[src/rtl/load_store_unit.sv]
`timescale 1ns/1ps
`default_nettype none
// ============================================================================
// Module      : load_store_unit
// Description : Single-beat data-memory access stage. Latches an ALU effective
//               address plus store data / funct3, screens for illegal and
//               misaligned accesses, runs one REQ/ACK memory transaction with
//               an optional timeout, and formats load data (lane extract and
//               sign/zero extension) or store data (lane replication and
//               byte strobes). Completion is a one-cycle DONE pulse.
// Revision    : 1.0 - initial release
// ============================================================================
module load_store_unit #(
    parameter int unsigned TIMEOUT_CYCLES = 255
) (
    input  logic        clk,
    input  logic        rst_n,
    input  logic        LSU_START_i,
    input  logic        LSU_WE_i,
    input  logic [2:0]  LSU_FUNCT3_i,
    input  logic [31:0] LSU_ADDR_i,
    input  logic [31:0] LSU_WDATA_i,
    output logic [31:0] LSU_RDATA_o,
    output logic        LSU_DONE_o,
    output logic        LSU_BUSY_o,
    output logic [1:0]  LSU_ERR_o,
    output logic        MEM_REQ_o,
    output logic        MEM_WE_o,
    output logic [31:0] MEM_ADDR_o,
    output logic [31:0] MEM_WDATA_o,
    output logic [3:0]  MEM_WSTRB_o,
    input  logic        MEM_ACK_i,
    input  logic [31:0] MEM_RDATA_i
);

    // Counter is wide enough to hold the limit itself; a zero limit disables it.
    localparam int unsigned CNT_W = (TIMEOUT_CYCLES == 0) ? 1 : $clog2(TIMEOUT_CYCLES + 1);
    localparam logic [CNT_W:0] c_TMO_LIMIT = (CNT_W + 1)'(TIMEOUT_CYCLES);
    localparam logic [CNT_W:0] c_CNT_ONE   = (CNT_W + 1)'(1);

    localparam logic [2:0] c_F3_B  = 3'b000;
    localparam logic [2:0] c_F3_H  = 3'b001;
    localparam logic [2:0] c_F3_W  = 3'b010;
    localparam logic [2:0] c_F3_BU = 3'b100;
    localparam logic [2:0] c_F3_HU = 3'b101;

    localparam logic [1:0] c_ERR_OK    = 2'b00;
    localparam logic [1:0] c_ERR_ALIGN = 2'b01;
    localparam logic [1:0] c_ERR_TMO   = 2'b10;
    localparam logic [1:0] c_ERR_ILL   = 2'b11;

    typedef enum logic [1:0] {
        ST_IDLE = 2'd0,
        ST_REQ  = 2'd1,
        ST_DONE = 2'd2
    } state_t;

    state_t           state_q, state_d;
    logic             we_q, we_d;
    logic [2:0]       funct3_q, funct3_d;
    logic [31:0]      addr_q, addr_d;
    logic [31:0]      wdata_q, wdata_d;
    logic [31:0]      rdata_q, rdata_d;
    logic [1:0]       err_q, err_d;
    logic [CNT_W-1:0] cnt_q, cnt_d;

    logic             w_illegal;
    logic             w_misaligned;
    logic [CNT_W:0]   w_cnt_next;
    logic             w_timeout;
    logic [15:0]      w_rd_lane;
    logic [31:0]      w_load_val;
    logic [3:0]       w_wstrb;
    logic [31:0]      w_wdata;
    logic             w_in_req;

    // Screen the incoming request: illegal encodings first, then alignment.
    always_comb begin
        w_illegal    = 1'b0;
        w_misaligned = 1'b0;
        if (LSU_WE_i) begin
            w_illegal = (LSU_FUNCT3_i > c_F3_W);
        end else begin
            w_illegal = !(LSU_FUNCT3_i inside {c_F3_B, c_F3_H, c_F3_W, c_F3_BU, c_F3_HU});
        end
        case (LSU_FUNCT3_i)
            c_F3_H, c_F3_HU: w_misaligned = LSU_ADDR_i[0];
            c_F3_W:          w_misaligned = |LSU_ADDR_i[1:0];
            default:         w_misaligned = 1'b0;
        endcase
    end

    assign w_cnt_next = {1'b0, cnt_q} + c_CNT_ONE;
    assign w_timeout  = (TIMEOUT_CYCLES != 0) && (w_cnt_next == c_TMO_LIMIT);
    assign w_in_req   = (state_q == ST_REQ);

    // Load formatting: shift the addressed lane down, then extend per funct3.
    always_comb begin
        w_rd_lane = 16'(MEM_RDATA_i >> {addr_q[1:0], 3'b000});
        case (funct3_q)
            c_F3_B:  w_load_val = {{24{w_rd_lane[7]}}, w_rd_lane[7:0]};
            c_F3_BU: w_load_val = {24'd0, w_rd_lane[7:0]};
            c_F3_H:  w_load_val = {{16{w_rd_lane[15]}}, w_rd_lane};
            c_F3_HU: w_load_val = {16'd0, w_rd_lane};
            default: w_load_val = MEM_RDATA_i;
        endcase
    end

    // Store formatting: replicate the low bytes into every lane, strobe the target.
    always_comb begin
        case (funct3_q)
            c_F3_B: begin
                w_wstrb = 4'b0001 << addr_q[1:0];
                w_wdata = {4{wdata_q[7:0]}};
            end
            c_F3_H: begin
                w_wstrb = 4'b0011 << {addr_q[1], 1'b0};
                w_wdata = {2{wdata_q[15:0]}};
            end
            default: begin
                w_wstrb = 4'b1111;
                w_wdata = wdata_q;
            end
        endcase
    end

    // Next-state and datapath update for the IDLE -> REQ -> DONE sequence.
    always_comb begin
        state_d  = state_q;
        we_d     = we_q;
        funct3_d = funct3_q;
        addr_d   = addr_q;
        wdata_d  = wdata_q;
        rdata_d  = rdata_q;
        err_d    = err_q;
        cnt_d    = cnt_q;
        case (state_q)
            ST_IDLE: begin
                if (LSU_START_i) begin
                    we_d     = LSU_WE_i;
                    funct3_d = LSU_FUNCT3_i;
                    addr_d   = LSU_ADDR_i;
                    wdata_d  = LSU_WDATA_i;
                    rdata_d  = 32'd0;
                    cnt_d    = '0;
                    if (w_illegal) begin
                        err_d   = c_ERR_ILL;
                        state_d = ST_DONE;
                    end else if (w_misaligned) begin
                        err_d   = c_ERR_ALIGN;
                        state_d = ST_DONE;
                    end else begin
                        err_d   = c_ERR_OK;
                        state_d = ST_REQ;
                    end
                end
            end
            ST_REQ: begin
                // An ack on the limit cycle still completes normally.
                if (MEM_ACK_i) begin
                    if (!we_q) begin
                        rdata_d = w_load_val;
                    end
                    state_d = ST_DONE;
                end else if (w_timeout) begin
                    err_d   = c_ERR_TMO;
                    state_d = ST_DONE;
                end else begin
                    cnt_d = w_cnt_next[CNT_W-1:0];
                end
            end
            ST_DONE: state_d = ST_IDLE;
            default: state_d = ST_IDLE;
        endcase
    end

    // State and latched-request registers.
    always_ff @(posedge clk or negedge rst_n) begin
        if (!rst_n) begin
            state_q  <= ST_IDLE;
            we_q     <= 1'b0;
            funct3_q <= 3'd0;
            addr_q   <= 32'd0;
            wdata_q  <= 32'd0;
            rdata_q  <= 32'd0;
            err_q    <= 2'd0;
            cnt_q    <= '0;
        end else begin
            state_q  <= state_d;
            we_q     <= we_d;
            funct3_q <= funct3_d;
            addr_q   <= addr_d;
            wdata_q  <= wdata_d;
            rdata_q  <= rdata_d;
            err_q    <= err_d;
            cnt_q    <= cnt_d;
        end
    end

    assign LSU_RDATA_o = rdata_q;
    assign LSU_ERR_o   = err_q;
    assign LSU_DONE_o  = (state_q == ST_DONE);
    assign LSU_BUSY_o  = (state_q != ST_IDLE);

    // Memory-side outputs are driven only while a request is outstanding.
    assign MEM_REQ_o   = w_in_req;
    assign MEM_WE_o    = w_in_req & we_q;
    assign MEM_ADDR_o  = w_in_req ? {addr_q[31:2], 2'b00} : 32'd0;
    assign MEM_WDATA_o = (w_in_req & we_q) ? w_wdata : 32'd0;
    assign MEM_WSTRB_o = (w_in_req & we_q) ? w_wstrb : 4'd0;

endmodule
`default_nettype wire
[config.mk]
export PLATFORM = asap7
export DESIGN_NAME = load_store_unit
export DESIGN_NICKNAME = d
export VERILOG_FILES = /design/src/rtl/load_store_unit.sv
export SDC_FILE = /design/constraint.sdc
export NUM_CORES = 1
export LEC_CHECK = 0
export ABC_AREA = 0
export BUFFER_PORTS_ARGS = -buffer_cell BUFx2_ASAP7_75t_R
export CAP_MARGIN = 10
export CORE_MARGIN = 1.2
export CORE_UTILIZATION = 45
export CORNER = BC
export CTS_CLUSTER_DIAMETER = 10
export DETAILED_ROUTE_END_ITERATION = 12
export HOLD_SLACK_MARGIN = 12.0
export PLACE_DENSITY = 0.71
export SYNTH_ARGS = -nofsm -noshare
export SYNTH_HDL_FRONTEND = slang
export SYNTH_SLANG_ARGS = --single-unit
[constraint.sdc]
# times in ps, capacitances in fF
create_clock -name clk -period 260 [get_ports clk]
set_clock_uncertainty 15 [all_clocks]
set_input_delay 52 -clock clk [delete_from_list [all_inputs] [get_ports clk]]
set_output_delay 52 -clock clk [all_outputs]
set_load 2 [all_outputs]
* Word level (Yosys, flattened, before mapping)
Index checks and enable logic that the tools add are counted.
** Word-level totals
- Word-level logic and storage cells :: 72
- Output and inout bits :: 106
- Register bits :: 112
** Cells by class
- Order comparisons :: 1
- Bitwise logic cells :: 1
- Add/sub/neg operators :: 1
- Shift-type cells :: 3
- Multiplexer cells :: 27
- Reductions and logical operators :: 14
- Equal/unequal tests :: 17
** Operators with widths (number)
- 32-bit two-way mux :: 5
- 32-bit case mux with 2 select lines :: 2
- 32-bit case mux with 4 select lines :: 1
- 32-bit by 5-bit >> shifter with 16-bit output :: 1
- 8-bit two-way mux :: 3
- 2-bit two-way mux :: 8
- 8-bit case mux with 2 select lines :: 1
- 3-bit equality test, second input constant :: 4
- 2-bit != test, second input constant :: 6
- 4-bit AND reduction :: 3
- 8-bit by 1-bit adder with 9-bit output, second input constant :: 1
- 9-bit by 8-bit equality test with 1-bit output, second input constant :: 1
- 2-bit case mux with 2 select lines :: 2
- 4-bit case mux with 2 select lines :: 1
- 3-bit by 1-bit equality test with 1-bit output, second input constant :: 2
- 3-bit logical NOT :: 2
- 5-bit nonzero test :: 1
- 4-bit two-way mux :: 1
- 2-bit AND reduction :: 2
- 2-bit nonzero test :: 2
- 2-bit OR reduction :: 2
- 1-bit by 2-bit left shift with 4-bit output, first input constant :: 1
- 2-bit by 2-bit left shift with 4-bit output, first input constant :: 1
- 3-bit by 2-bit equality test with 1-bit output, second input constant :: 1
- other kinds (9) :: 10

* Depth between registers and ports, before layout
Gate-level depths: netlist (run 1).
- Word-level depth :: 7
- Gate-level depth with buffers :: 7
- Depth with buffers taken out :: 6

* Worst setup path after synthesis (run 1)
Ideal clock, no wire load.
- Kind :: register -> output
- Start point :: reg state_q[1]
- End point :: out MEM_WDATA_o[10]
- Stages on the path, launching flop included :: 7
- Setup slack :: 18.1 ps
- Arrival time :: 174.9 ps
- Cell sequence :: DFFASRHQNx1 > INVx1 > OR3x1 > BUFx2 > INVx2 > BUFx2 > OA211x2
** Between the ends
- Cells in the longest elaborated chain, start to end :: 3
** Ends and longest elaborated chain
- start, declared :: RTL line 58 : state_t state_q, state_d;
- start signal, assigned :: RTL line 189 : state_q <= state_d;
- 2-bit by 1-bit equality test with 1-bit output :: RTL line 95 : assign w_in_req = (state_q == ST_REQ);
- 1-bit AND
- net MEM_WE_o :: RTL line 28 : output logic MEM_WE_o,
- 32-bit two-way mux :: RTL line 209 : assign MEM_WDATA_o = (w_in_req & we_q) ? w_wdata : 32'd0;
- end, declared :: RTL line 30 : output logic [31:0] MEM_WDATA_o,
The timed path passes the listed nets, and every way through them passes these cells.

* Final worst setup path (run 1)
- Start point :: reg funct3_q[1]
- End point :: out MEM_WDATA_o[21]
** Between the ends
- Cells in the longest elaborated chain, start to end :: 3
** Ends and longest elaborated chain
- start, declared :: RTL line 60 : logic [2:0] funct3_q, funct3_d;
- start signal, assigned :: RTL line 191 : funct3_q <= funct3_d;
- 3-bit by 1-bit equality test with 1-bit output or 3-bit logical NOT (tied branches) :: RTL line 111 : case (funct3_q)
- 32-bit case mux with 2 select lines * :: RTL line 111
- 32-bit two-way mux * :: RTL line 209
Mark *: on every way between the ends. The rest lies on a longest branch, timed or not.

==> results.ini, run 1 <==
[logic_synthesis]
yosys_register_bits = 112
synth.avg_cell_area_um2 = 0.143
synth.area.top_cells = DFFASRHQNx1 46%, AO21x1 9.6%, NOR2x1 8.3%
syn-instance-count = 652
ys_seq_area_share_pct = 45.6
synth_top_cell_by_area = DFFASRHQNx1
yosysUniqueCellTypes = 34
synth.top_cell.area_share_pct = 45.6
netlist_area_um2 = 93.2
yosysWarnings = 1

[setup_path]
critPathRequiredTime_ps = 193
crit_fanout = 22
worstPathArrival_ps = 203
crit_type = flop to primary output
max_stage_delay_ps = 54
cpMostUsedCell = NAND2x1
crit_chain = NAND2x1, BUFx6f, NAND2x1, OA211x2, BUFx3
cp_slowest_cell = DFFASRHQNx1
critPathCaptureType = primary output
startpoint_type = flop
r2r.worst_path.cells = 6

[job]
maxCapViolations = 0

[clock_tree]
clkSinkCount = 112
clockBufferDepth = 2
htreeDepth = 3
numCtsBuffers = 9
path_clk_slew_ps = 26
clk_latency_ps = 52
clk_root_buffer_cell = BUFx4
cts_tree = built

[timing]
relSlewSlack_pct = 68.2
setup_viol = 34
rsz0062_at_grt = true
fmax_mhz = 3700
final_max_slew_viol_count = 0
fin_crit_sh_pct = 104
fin_ws_ps = -10.2
worst_hold_slack_ps = 14.9
tightest_slew_ps = 102
hold_viol_final = 0
finalCriticalPeriod_ps = 270

[routing]
routed_wl_mm = 2.52
firstDrtPassIters = 5
drc_errors = 0
drt_iter0_markers = 206
ant_nets = 0
vias = 8230
vias_per_cell = 6.63
post_drt_wl_per_cell_um = 2.03

[worst_hold_path]
holdPathStages = 3
hold_path.class = input pin to flop

[global_route]
grt_pass1_wl_mm = 3.91
grt_usage_pct = 10.7
grt_pass1_vias = 7663
globalRoute.totalOverflow = 0
grt_max_degree = 50

[finish]
drive_gt1_share_pct = 47.5
final_cell_mix = 331 x BUFx2, 112 x DFFASRHQNx1, 112 x TIEHIx1
mostFrequentLayoutCell = BUFx2
post-route-util_pct = 65.5
final_cell_area_um2 = 132
area_delta_synth_final_pct = 41.1
nNetsFinal = 1237
diodes = 0
fill_cells = 1090

[power_and_ir_drop]
p_sw_uw = 1050
ir_drop_mv = 5.50
power.density_mw_per_mm2 = 19400
combPwrFrac_pct = 47.1
p_leak_uw = 0.0658
p_int_uw = 1510
switching_share_pct = 40.9
seqPwrFrac_pct = 38.5
clockPowerShare_pct = 14.3
p_total_uw = 2560

[floorplanning]
core-area_um2 = 201
die_w_um = 16.8
die_h_um = 16.8
initial_core_util_pct = 46.4
dieArea_um2 = 282
io_pins = 210
row_count = 52

[outcome]
status = finished with violations
violations = setup timing

[placement]
post_dp_cell_area_um2 = 115
preCtsSetupSlack_ps = 31.5
hpwl_mm = 1.78
portBuffers = 207
gp_congestion = 0.566

[metal layers]
| metal | share of wire, % | vias to the layer above | wire length [µm] | GRT usage [%] |
|---|---|---|---|---|
| M5 | 4.9 | 0 | 123 | 3.65 |
| M1 | - | 3067 | - | - |
| M4 | 12 | 131 | 293 | 3.71 |
| M7 | 0 | - | 0 | 0 |
| M2 | 36 | 4390 | 920 | 24.6 |
| M3 | 47 | 642 | 1190 | 20.7 |
| M6 | 0 | 0 | 0 | 0 |
[worst paths after layout]
| kind | start | to | slack [ps] |
|---|---|---|---|
| hold reg to reg | LSU_ERR_o[1] | LSU_ERR_o[1] | 24 |
| max in group asynchronous | rst_n | LSU_RDATA_o[7] | 174 |
| min in group asynchronous | rst_n | cnt_q[4] | 19 |
| setup / recovery | funct3_q[1] | MEM_WDATA_o[21] | -10 |
| setup reg to reg | state_q[1] | wdata_q[1] | 26 |
| hold / removal | LSU_FUNCT3_i[2] | funct3_q[2] | 15 |
[worst max-delay path: cells and delay by family (launching register included)]
family | cells | cell delay [ps]
flip-flops | 1 | 54
buffers and inverters | 2 | 37
AO/OA/AOI/OAI | 1 | 28
AND/OR/NAND/NOR | 2 | 26
[power by group through the flow]
stage / registers, µW / clock network (µW) / logic, µW
detailed placement: 998 / 0 / 1100
floorplan: 978 / 0 / 871
global route: 997 / 385 / 1260
finish: 985 / 366 / 1210
global placement: 999 / 0 / 1090
CTS: 984 / 370 / 1190
[layout make-up]
| type | count | area, µm² | share of cell area (%) |
|---|---|---|---|
| Clock buffer | 9 | 0.919 | 0.698 |
| Clock inverter | 7 | 1.15 | 0.876 |
| Inverter | 68 | 3.06 | 2.33 |
| Multi-Input combinational cell | 423 | 44.2 | 33.6 |
| Sequential cell | 112 | 42.5 | 32.3 |
| Tap cell | 104 | 3.03 | 2.31 |
| Tie cell | 114 | 4.99 | 3.79 |
| Timing Repair Buffer | 405 | 31.7 | 24.1 |
[cell usage after synthesis]
| library cell | number |
|---|---|
| AO32x1 | 5 |
| TIELOx1 | 1 |
| OR2x2 | 13 |
| OR4x1 | 5 |
| AOI21x1 | 1 |
| OAI21x1 | 8 |
| INVx2 | 3 |
| BUFx12f | 1 |
| OR3x1 | 5 |
| AND4x1 | 1 |
| AOI22x1 | 2 |
| OA211x2 | 33 |
| AOI221x1 | 17 |
| BUFx2 | 43 |
| BUFx6f | 1 |
| AND2x2 | 44 |
| INVx1 | 65 |
| OA31x2 | 1 |
| AOI211x1 | 9 |
| AO221x1 | 11 |
| NOR2x1 | 88 |
| AND4x2 | 1 |
| NAND2x1 | 40 |
| AO21x1 | 102 |
| NOR3x1 | 1 |
| OA21x2 | 11 |
| TIEHIx1 | 1 |
| AO22x1 | 9 |
| OAI22x1 | 1 |
| AO211x2 | 7 |
| BUFx3 | 2 |
| OR5x1 | 2 |
| DFFASRHQNx1 | 112 |
| AND3x1 | 6 |
[cell families after synthesis]
kind of cell	share of synthesized area [%]
DFF	45.6
AOI/OAI and AO/OA	27.5
and+or+nand+nor	19.6
buffers and inverters	7.23
other	0.0939
[flip-flops by register name (all words and copies together) (netlist names)]
register,flops
LSU_RDATA_o,32
addr_q,32
wdata_q,32
cnt_q,8
funct3_q,3
LSU_ERR_o,2
state_q,2
we_q,1
[per-stage QoR]
| stage | setup TNS [ps] | std cells |
|---|---|---|
| floorplan | 0 | 764 |
| global placement | 0 | 1053 |
| detailed placement | 0 | 1053 |
| CTS | -293 | 1239 |
| global route | -541 | 1242 |
| finish | -270 | 1242 |
[timing repair]
item / CTS / global route
resized for setup: 55 / 5
gates cloned: 3 / 0
pin swaps: 19 / 5
hold buffers: 155 / 1
setup endpoints to repair: 66 / 61
setup buffers: 12 / 2
hold endpoints to repair: 116 / 3
Power figures use the tool's default switching activity.
==> run 2, diff against run 1 <==
--- a/config.mk
+++ b/config.mk
@@ -7,7 +7,6 @@
 export LEC_CHECK = 0
 export ABC_AREA = 0
 export BUFFER_PORTS_ARGS = -buffer_cell BUFx2_ASAP7_75t_R
-export CAP_MARGIN = 10
 export CORE_MARGIN = 1.2
 export CORE_UTILIZATION = 45
 export CORNER = BC
==> constraint.sdc (replaced) <==
# times in ps, capacitances in fF
create_clock -name clk -period 310 [get_ports clk]
set_clock_uncertainty 15 [all_clocks]
set_input_delay 62 -clock clk [delete_from_list [all_inputs] [get_ports clk]]
set_output_delay 62 -clock clk [all_outputs]
set_load 2 [all_outputs]
==> run 2 against run 1 <==
Against the previous run: critical endpoint is now MEM_WDATA_o[14]; sequential power is 16% lower; first-iteration DRC count up 0.97%; setup slack better by 20 ps; routed wire length decreased by 8.0%; the run now ends clean.
==> results.ini, run 2 (synthesis gave the netlist of run 1 again) <==
[outcome]
status = finished clean

[setup_path]
crit_fanout = 19
crit_type = flop to primary output
critPathRequiredTime_ps = 233
critPathCaptureType = primary output
startpoint_type = flop
cp_slowest_cell = DFFASRHQNx1
max_stage_delay_ps = 67
crit_chain = AND3x1, BUFx3, NAND2x1, OA211x2, BUFx2
worstPathArrival_ps = 223

[routing]
drc_errors = 0
routed_wl_mm = 2.32
firstDrtPassIters = 4
post_drt_wl_per_cell_um = 2.06
drt_iter0_markers = 208
vias = 7535
vias_per_cell = 6.70
ant_nets = 0

[clock_tree]
htreeDepth = 3
clk_latency_ps = 51
path_clk_slew_ps = 25
clk_root_buffer_cell = BUFx4
numCtsBuffers = 9
cts_resized = 0
clockBufferDepth = 2
clkSinkCount = 112
cts_tree = built

[power_and_ir_drop]
clockPowerShare_pct = 14.5
power.density_mw_per_mm2 = 17000
p_sw_uw = 845
ir_drop_mv = 4.56
combPwrFrac_pct = 45.3
p_int_uw = 1210
p_leak_uw = 0.0563
switching_share_pct = 41.1
seqPwrFrac_pct = 40.2

[timing]
hold_viol_final = 0
fin_ws_ps = 9.75
fin_crit_sh_pct = 96.9
finalCriticalPeriod_ps = 300
setup_viol = 0
tightest_slew_ps = 150
final_max_slew_viol_count = 0
rsz0062_at_grt = false
fmax_mhz = 3330
setup-tns-final_ps = 0
relSlewSlack_pct = 53.1

[floorplanning]
core-area_um2 = 201
die_h_um = 16.8
io_pins = 210
row_count = 52
dieArea_um2 = 282
initial_core_util_pct = 46.4
die_w_um = 16.8

[job]
maxCapViolations = 0

[global_route]
globalRoute.totalOverflow = 0
grt_use_m4_pct = 3.98
busiest_layer = M2
grt_use_m3_pct = 18.3
grt_use_m2_pct = 23.1
grt_max_degree = 70
grt_usage_pct = 9.93
grt_pass1_vias = 7016
grt_pass1_wl_mm = 3.62

[placement]
gp_congestion = 0.561
preCtsSetupSlack_ps = 49.5
portBuffers = 207
dp.cells = 1047
hpwl_mm = 1.77

[finish]
fin_cells = 1125
diodes = 0
fill_cells = 1123
mostFrequentLayoutCell = BUFx2
area_delta_synth_final_pct = 30.0
final_cell_mix = 267 x BUFx2, 112 x DFFASRHQNx1, 112 x TIEHIx1
nNetsFinal = 1120
drive_gt1_share_pct = 40.9

[worst_hold_path]
hold_path.class = input pin to flop

run 2: routing by layer:
| layer | share of wire, % | routed length (µm) | vias to the layer above |
|---|---|---|---|
| M7 | 0 | 0 | - |
| M4 | 12 | 286 | 145 |
| M5 | 5.4 | 125 | 2 |
| M1 | - | - | 2833 |
| M2 | 37 | 864 | 3958 |
| M3 | 45 | 1040 | 597 |
| M6 | 0 | 0 | 0 |
run 2: layout make-up:
class,count,area [µm²],area share (%)
multi-input cells,423,44.0,36.3
flip-flops and latches,112,42.5,35.0
repair buffers,288,21.5,17.8
tie cells,114,4.99,4.12
well taps,104,3.03,2.50
inverters,68,3.02,2.49
clock inverters,7,1.18,0.975
clock buffers,9,0.919,0.758
run 2: worst paths after layout:
path | from | end | slack, ps | cells past startpoint
worst min-delay path | MEM_RDATA_i[21] | LSU_RDATA_o[21] | 15 | 3
min in group asynchronous | rst_n | cnt_q[2] | 20 | 2
worst max-delay path | funct3_q[0] | MEM_WDATA_o[14] | 10 | 5
worst min register to register | LSU_ERR_o[1] | LSU_ERR_o[1] | 24 | 1
max in group asynchronous | rst_n | wdata_q[24] | 182 | 3
worst max register to register | state_q[0] | wdata_q[8] | 53 | 5
run 2: timing repair:
action	CTS	global route
hold endpoints to repair	65	3
setup buffers	2	0
endpoints found under the setup margin	4	0
hold buffers	57	3
run 2: through the flow:
stage | hold slack (ps) | power [µW] | utilization (%) | cell area [µm²]
6_report | 15.0 | 2060 | 60.3 | 121
4_1_cts | 12.0 | 2060 | 60.2 | 121
2_1_floorplan | 22.1 | 1550 | - | 98.1
3_5_place_dp | 24.1 | 1750 | 57.0 | 115
5_1_grt | 12.0 | 2140 | 60.3 | 121
3_3_place_gp | 23.5 | 1740 | 57.0 | 115
run 2: power by group through the flow:
stage	Sequential, µW	Combinational, µW	Clock (µW)
after floorplan	820	731	0
after global placement	844	900	0
after detailed placement	845	904	0
after CTS	828	928	303
after global routing	840	977	318
final	828	932	298
run 2: critical path, delay by kind of cell (launching register included):
family,cells,cell delay [ps]
DFF,1,67
buffers and inverters,2,42
and+or+nand+nor,2,33
AOI/OAI and AO/OA,1,26
==> run 3, diff against run 2 <==
--- a/config.mk
+++ b/config.mk
@@ -7,13 +7,15 @@
 export LEC_CHECK = 0
 export ABC_AREA = 0
 export BUFFER_PORTS_ARGS = -buffer_cell BUFx2_ASAP7_75t_R
+export CELL_PAD_IN_SITES_DETAIL_PLACEMENT = 1
+export CELL_PAD_IN_SITES_GLOBAL_PLACEMENT = 1
 export CORE_MARGIN = 1.2
-export CORE_UTILIZATION = 45
+export CORE_UTILIZATION = 42
 export CORNER = BC
 export CTS_CLUSTER_DIAMETER = 10
 export DETAILED_ROUTE_END_ITERATION = 12
 export HOLD_SLACK_MARGIN = 12.0
-export PLACE_DENSITY = 0.71
+export PLACE_DENSITY_LB_ADDON = 0.1
 export SYNTH_ARGS = -nofsm -noshare
 export SYNTH_HDL_FRONTEND = slang
 export SYNTH_SLANG_ARGS = --single-unit
==> run 3 against run 2 <==
Against the previous run: combinational power is 2.9% higher; clock-buffer cell count is 1 higher; setup slack worse by 3.8 ps; final cell count hardly changed; core utilization is 4.4 points lower; first-iteration DRC count is 14% higher; non-clock buffer count is 3 lower; sequential share of layout area hardly changed; global-route usage is 0.65 points higher; fmax is 1.2% lower.
==> results.ini, run 3 (synthesis gave the netlist of run 1 again) <==
[clock_tree]
numCtsBuffers = 9
clockBufferDepth = 2
htreeDepth = 3
clkSinkCount = 112
cts_tree = built
path_clk_slew_ps = 29
clk_root_buffer_cell = BUFx4
clk_latency_ps = 51

[floorplanning]
core-area_um2 = 217
die_w_um = 17.3
row_count = 54
io_pins = 210
dieArea_um2 = 299
initial_core_util_pct = 43.0
die_h_um = 17.3

[setup_path]
r2r_setup_slack_ps = 51
startpoint_type = flop
critPathCaptureType = primary output
critPathRequiredTime_ps = 233
crit_type = flop to primary output
worstReg2RegEnd = wdata_q[10]
r2r.worst_path.cells = 6
crit_fanout = 18
worstPathArrival_ps = 227
r2r-start = state_q[0]

[routing]
routed_wl_mm = 2.63
vias = 7765
drt_iter0_markers = 238
post_drt_wl_per_cell_um = 2.33
firstDrtPassIters = 4
vias_per_cell = 6.90
ant_nets = 0
drc_errors = 0

[global_route]
grt_max_degree = 74
grt_pass1_wl_mm = 4.09
globalRoute.totalOverflow = 0
grt_usage_pct = 10.6
grt_pass1_vias = 7549

[timing]
hold_viol_final = 0
fin_crit_sh_pct = 98.1
finalCriticalPeriod_ps = 304
final_max_slew_viol_count = 0
fmax_mhz = 3290
rsz0062_at_grt = false
fin_ws_ps = 5.95
setup_viol = 0
setup-tns-final_ps = 0
tightest_slew_ps = 114
relSlewSlack_pct = 64.4

[job]
maxCapViolations = 0

[placement]
preCtsSetupSlack_ps = 35.0
hpwl_mm = 1.99
portBuffers = 207
gp_congestion = 0.580

[finish]
drive_gt1_share_pct = 41.1
post-route-util_pct = 56.0
area_delta_synth_final_pct = 30.0
nNetsFinal = 1117
mostFrequentLayoutCell = BUFx2
fill_cells = 1663
diodes = 0
final_cell_mix = 261 x BUFx2, 112 x DFFASRHQNx1, 112 x TIEHIx1

[worst_hold_path]
hold_path.class = input pin to async pin

[power_and_ir_drop]
ir_drop_mv = 4.80
p_total_uw = 2090
p_leak_uw = 0.0568
power.density_mw_per_mm2 = 17200

[outcome]
status = finished clean

-- run 3: cell count changes in the layout (fill, tap and decap cells not counted), sizes merged --
| cell | change |
|---|---|
| BUF | -2 |
| CKINVDC | -1 |
-- run 3: worst max-delay path by stage --
stage	startpoint	end	slack (ps)	cells past startpoint
final	state_q[1]	MEM_WSTRB_o[1]	6	6
after global routing	state_q[1]	MEM_WSTRB_o[1]	0.1	6
after CTS	state_q[0]	MEM_ADDR_o[11]	4	6
after detailed placement	state_q[0]	MEM_WSTRB_o[1]	35	5
after global placement	state_q[0]	MEM_WSTRB_o[1]	39	5
after floorplan	state_q[1]	MEM_WDATA_o[10]	58	6
-- run 3: timing repair --
action                                 4_1_cts  5_1_grt
setup endpoints to repair                   26       38
endpoints found under the hold margin       60        1
setup buffers                                2        3
gates resized for setup                      3        2
cloned                                       0        0
hold buffers                                53        1
-- run 3: worst max-delay path, stage by stage, from the launching register on --
cell and delay [ps]:
DFFASRHQNx1 46, INVx1 12, OR3x2 38, INVx3 21
OA21x2 22, OA21x2 16, BUFx2 15
-- run 3: per-layer routing --
metal | global-route usage, % | wire length, µm | vias to the layer above
M1 | - | - | 2827
M2 | 23.7 | 1010 | 4298
M3 | 20.8 | 1240 | 494
M4 | 3.39 | 229 | 146
M5 | 4.05 | 146 | 0
M6 | 0 | 0 | 0
M7 | 0 | 0 | -
-- run 3: final cells by class --
class,instances,area [µm²],share of cell area (%)
Clock buffer,10,1.15,0.951
Clock inverter,6,0.802,0.662
Inverter,68,3.05,2.52
Multi-Input combinational cell,423,44.1,36.4
Sequential cell,112,42.5,35.0
Tap cell,108,3.15,2.60
Tie cell,114,4.99,4.12
Timing Repair Buffer,285,21.4,17.7
-- run 3: power breakdown --
part | leakage, µW | total, µW | switching (µW) | internal, µW
Clock | 0.00137 | 307 | 199 | 108
Sequential | 0.0125 | 824 | 145 | 679
Combinational | 0.0429 | 959 | 513 | 446
Total | 0.0568 | 2090 | 857 | 1230
-- run 3: through the flow --
stage / instances / hold slack (ps) / cell area (µm²)
CTS: 1122 / 12.0 / 121
global placement: 1051 / 23.7 / 115
floorplan: 764 / 22.1 / 98.1
finish: 1126 / 13.2 / 121
global route: 1126 / 12.3 / 121
detailed placement: 1051 / 23.9 / 115
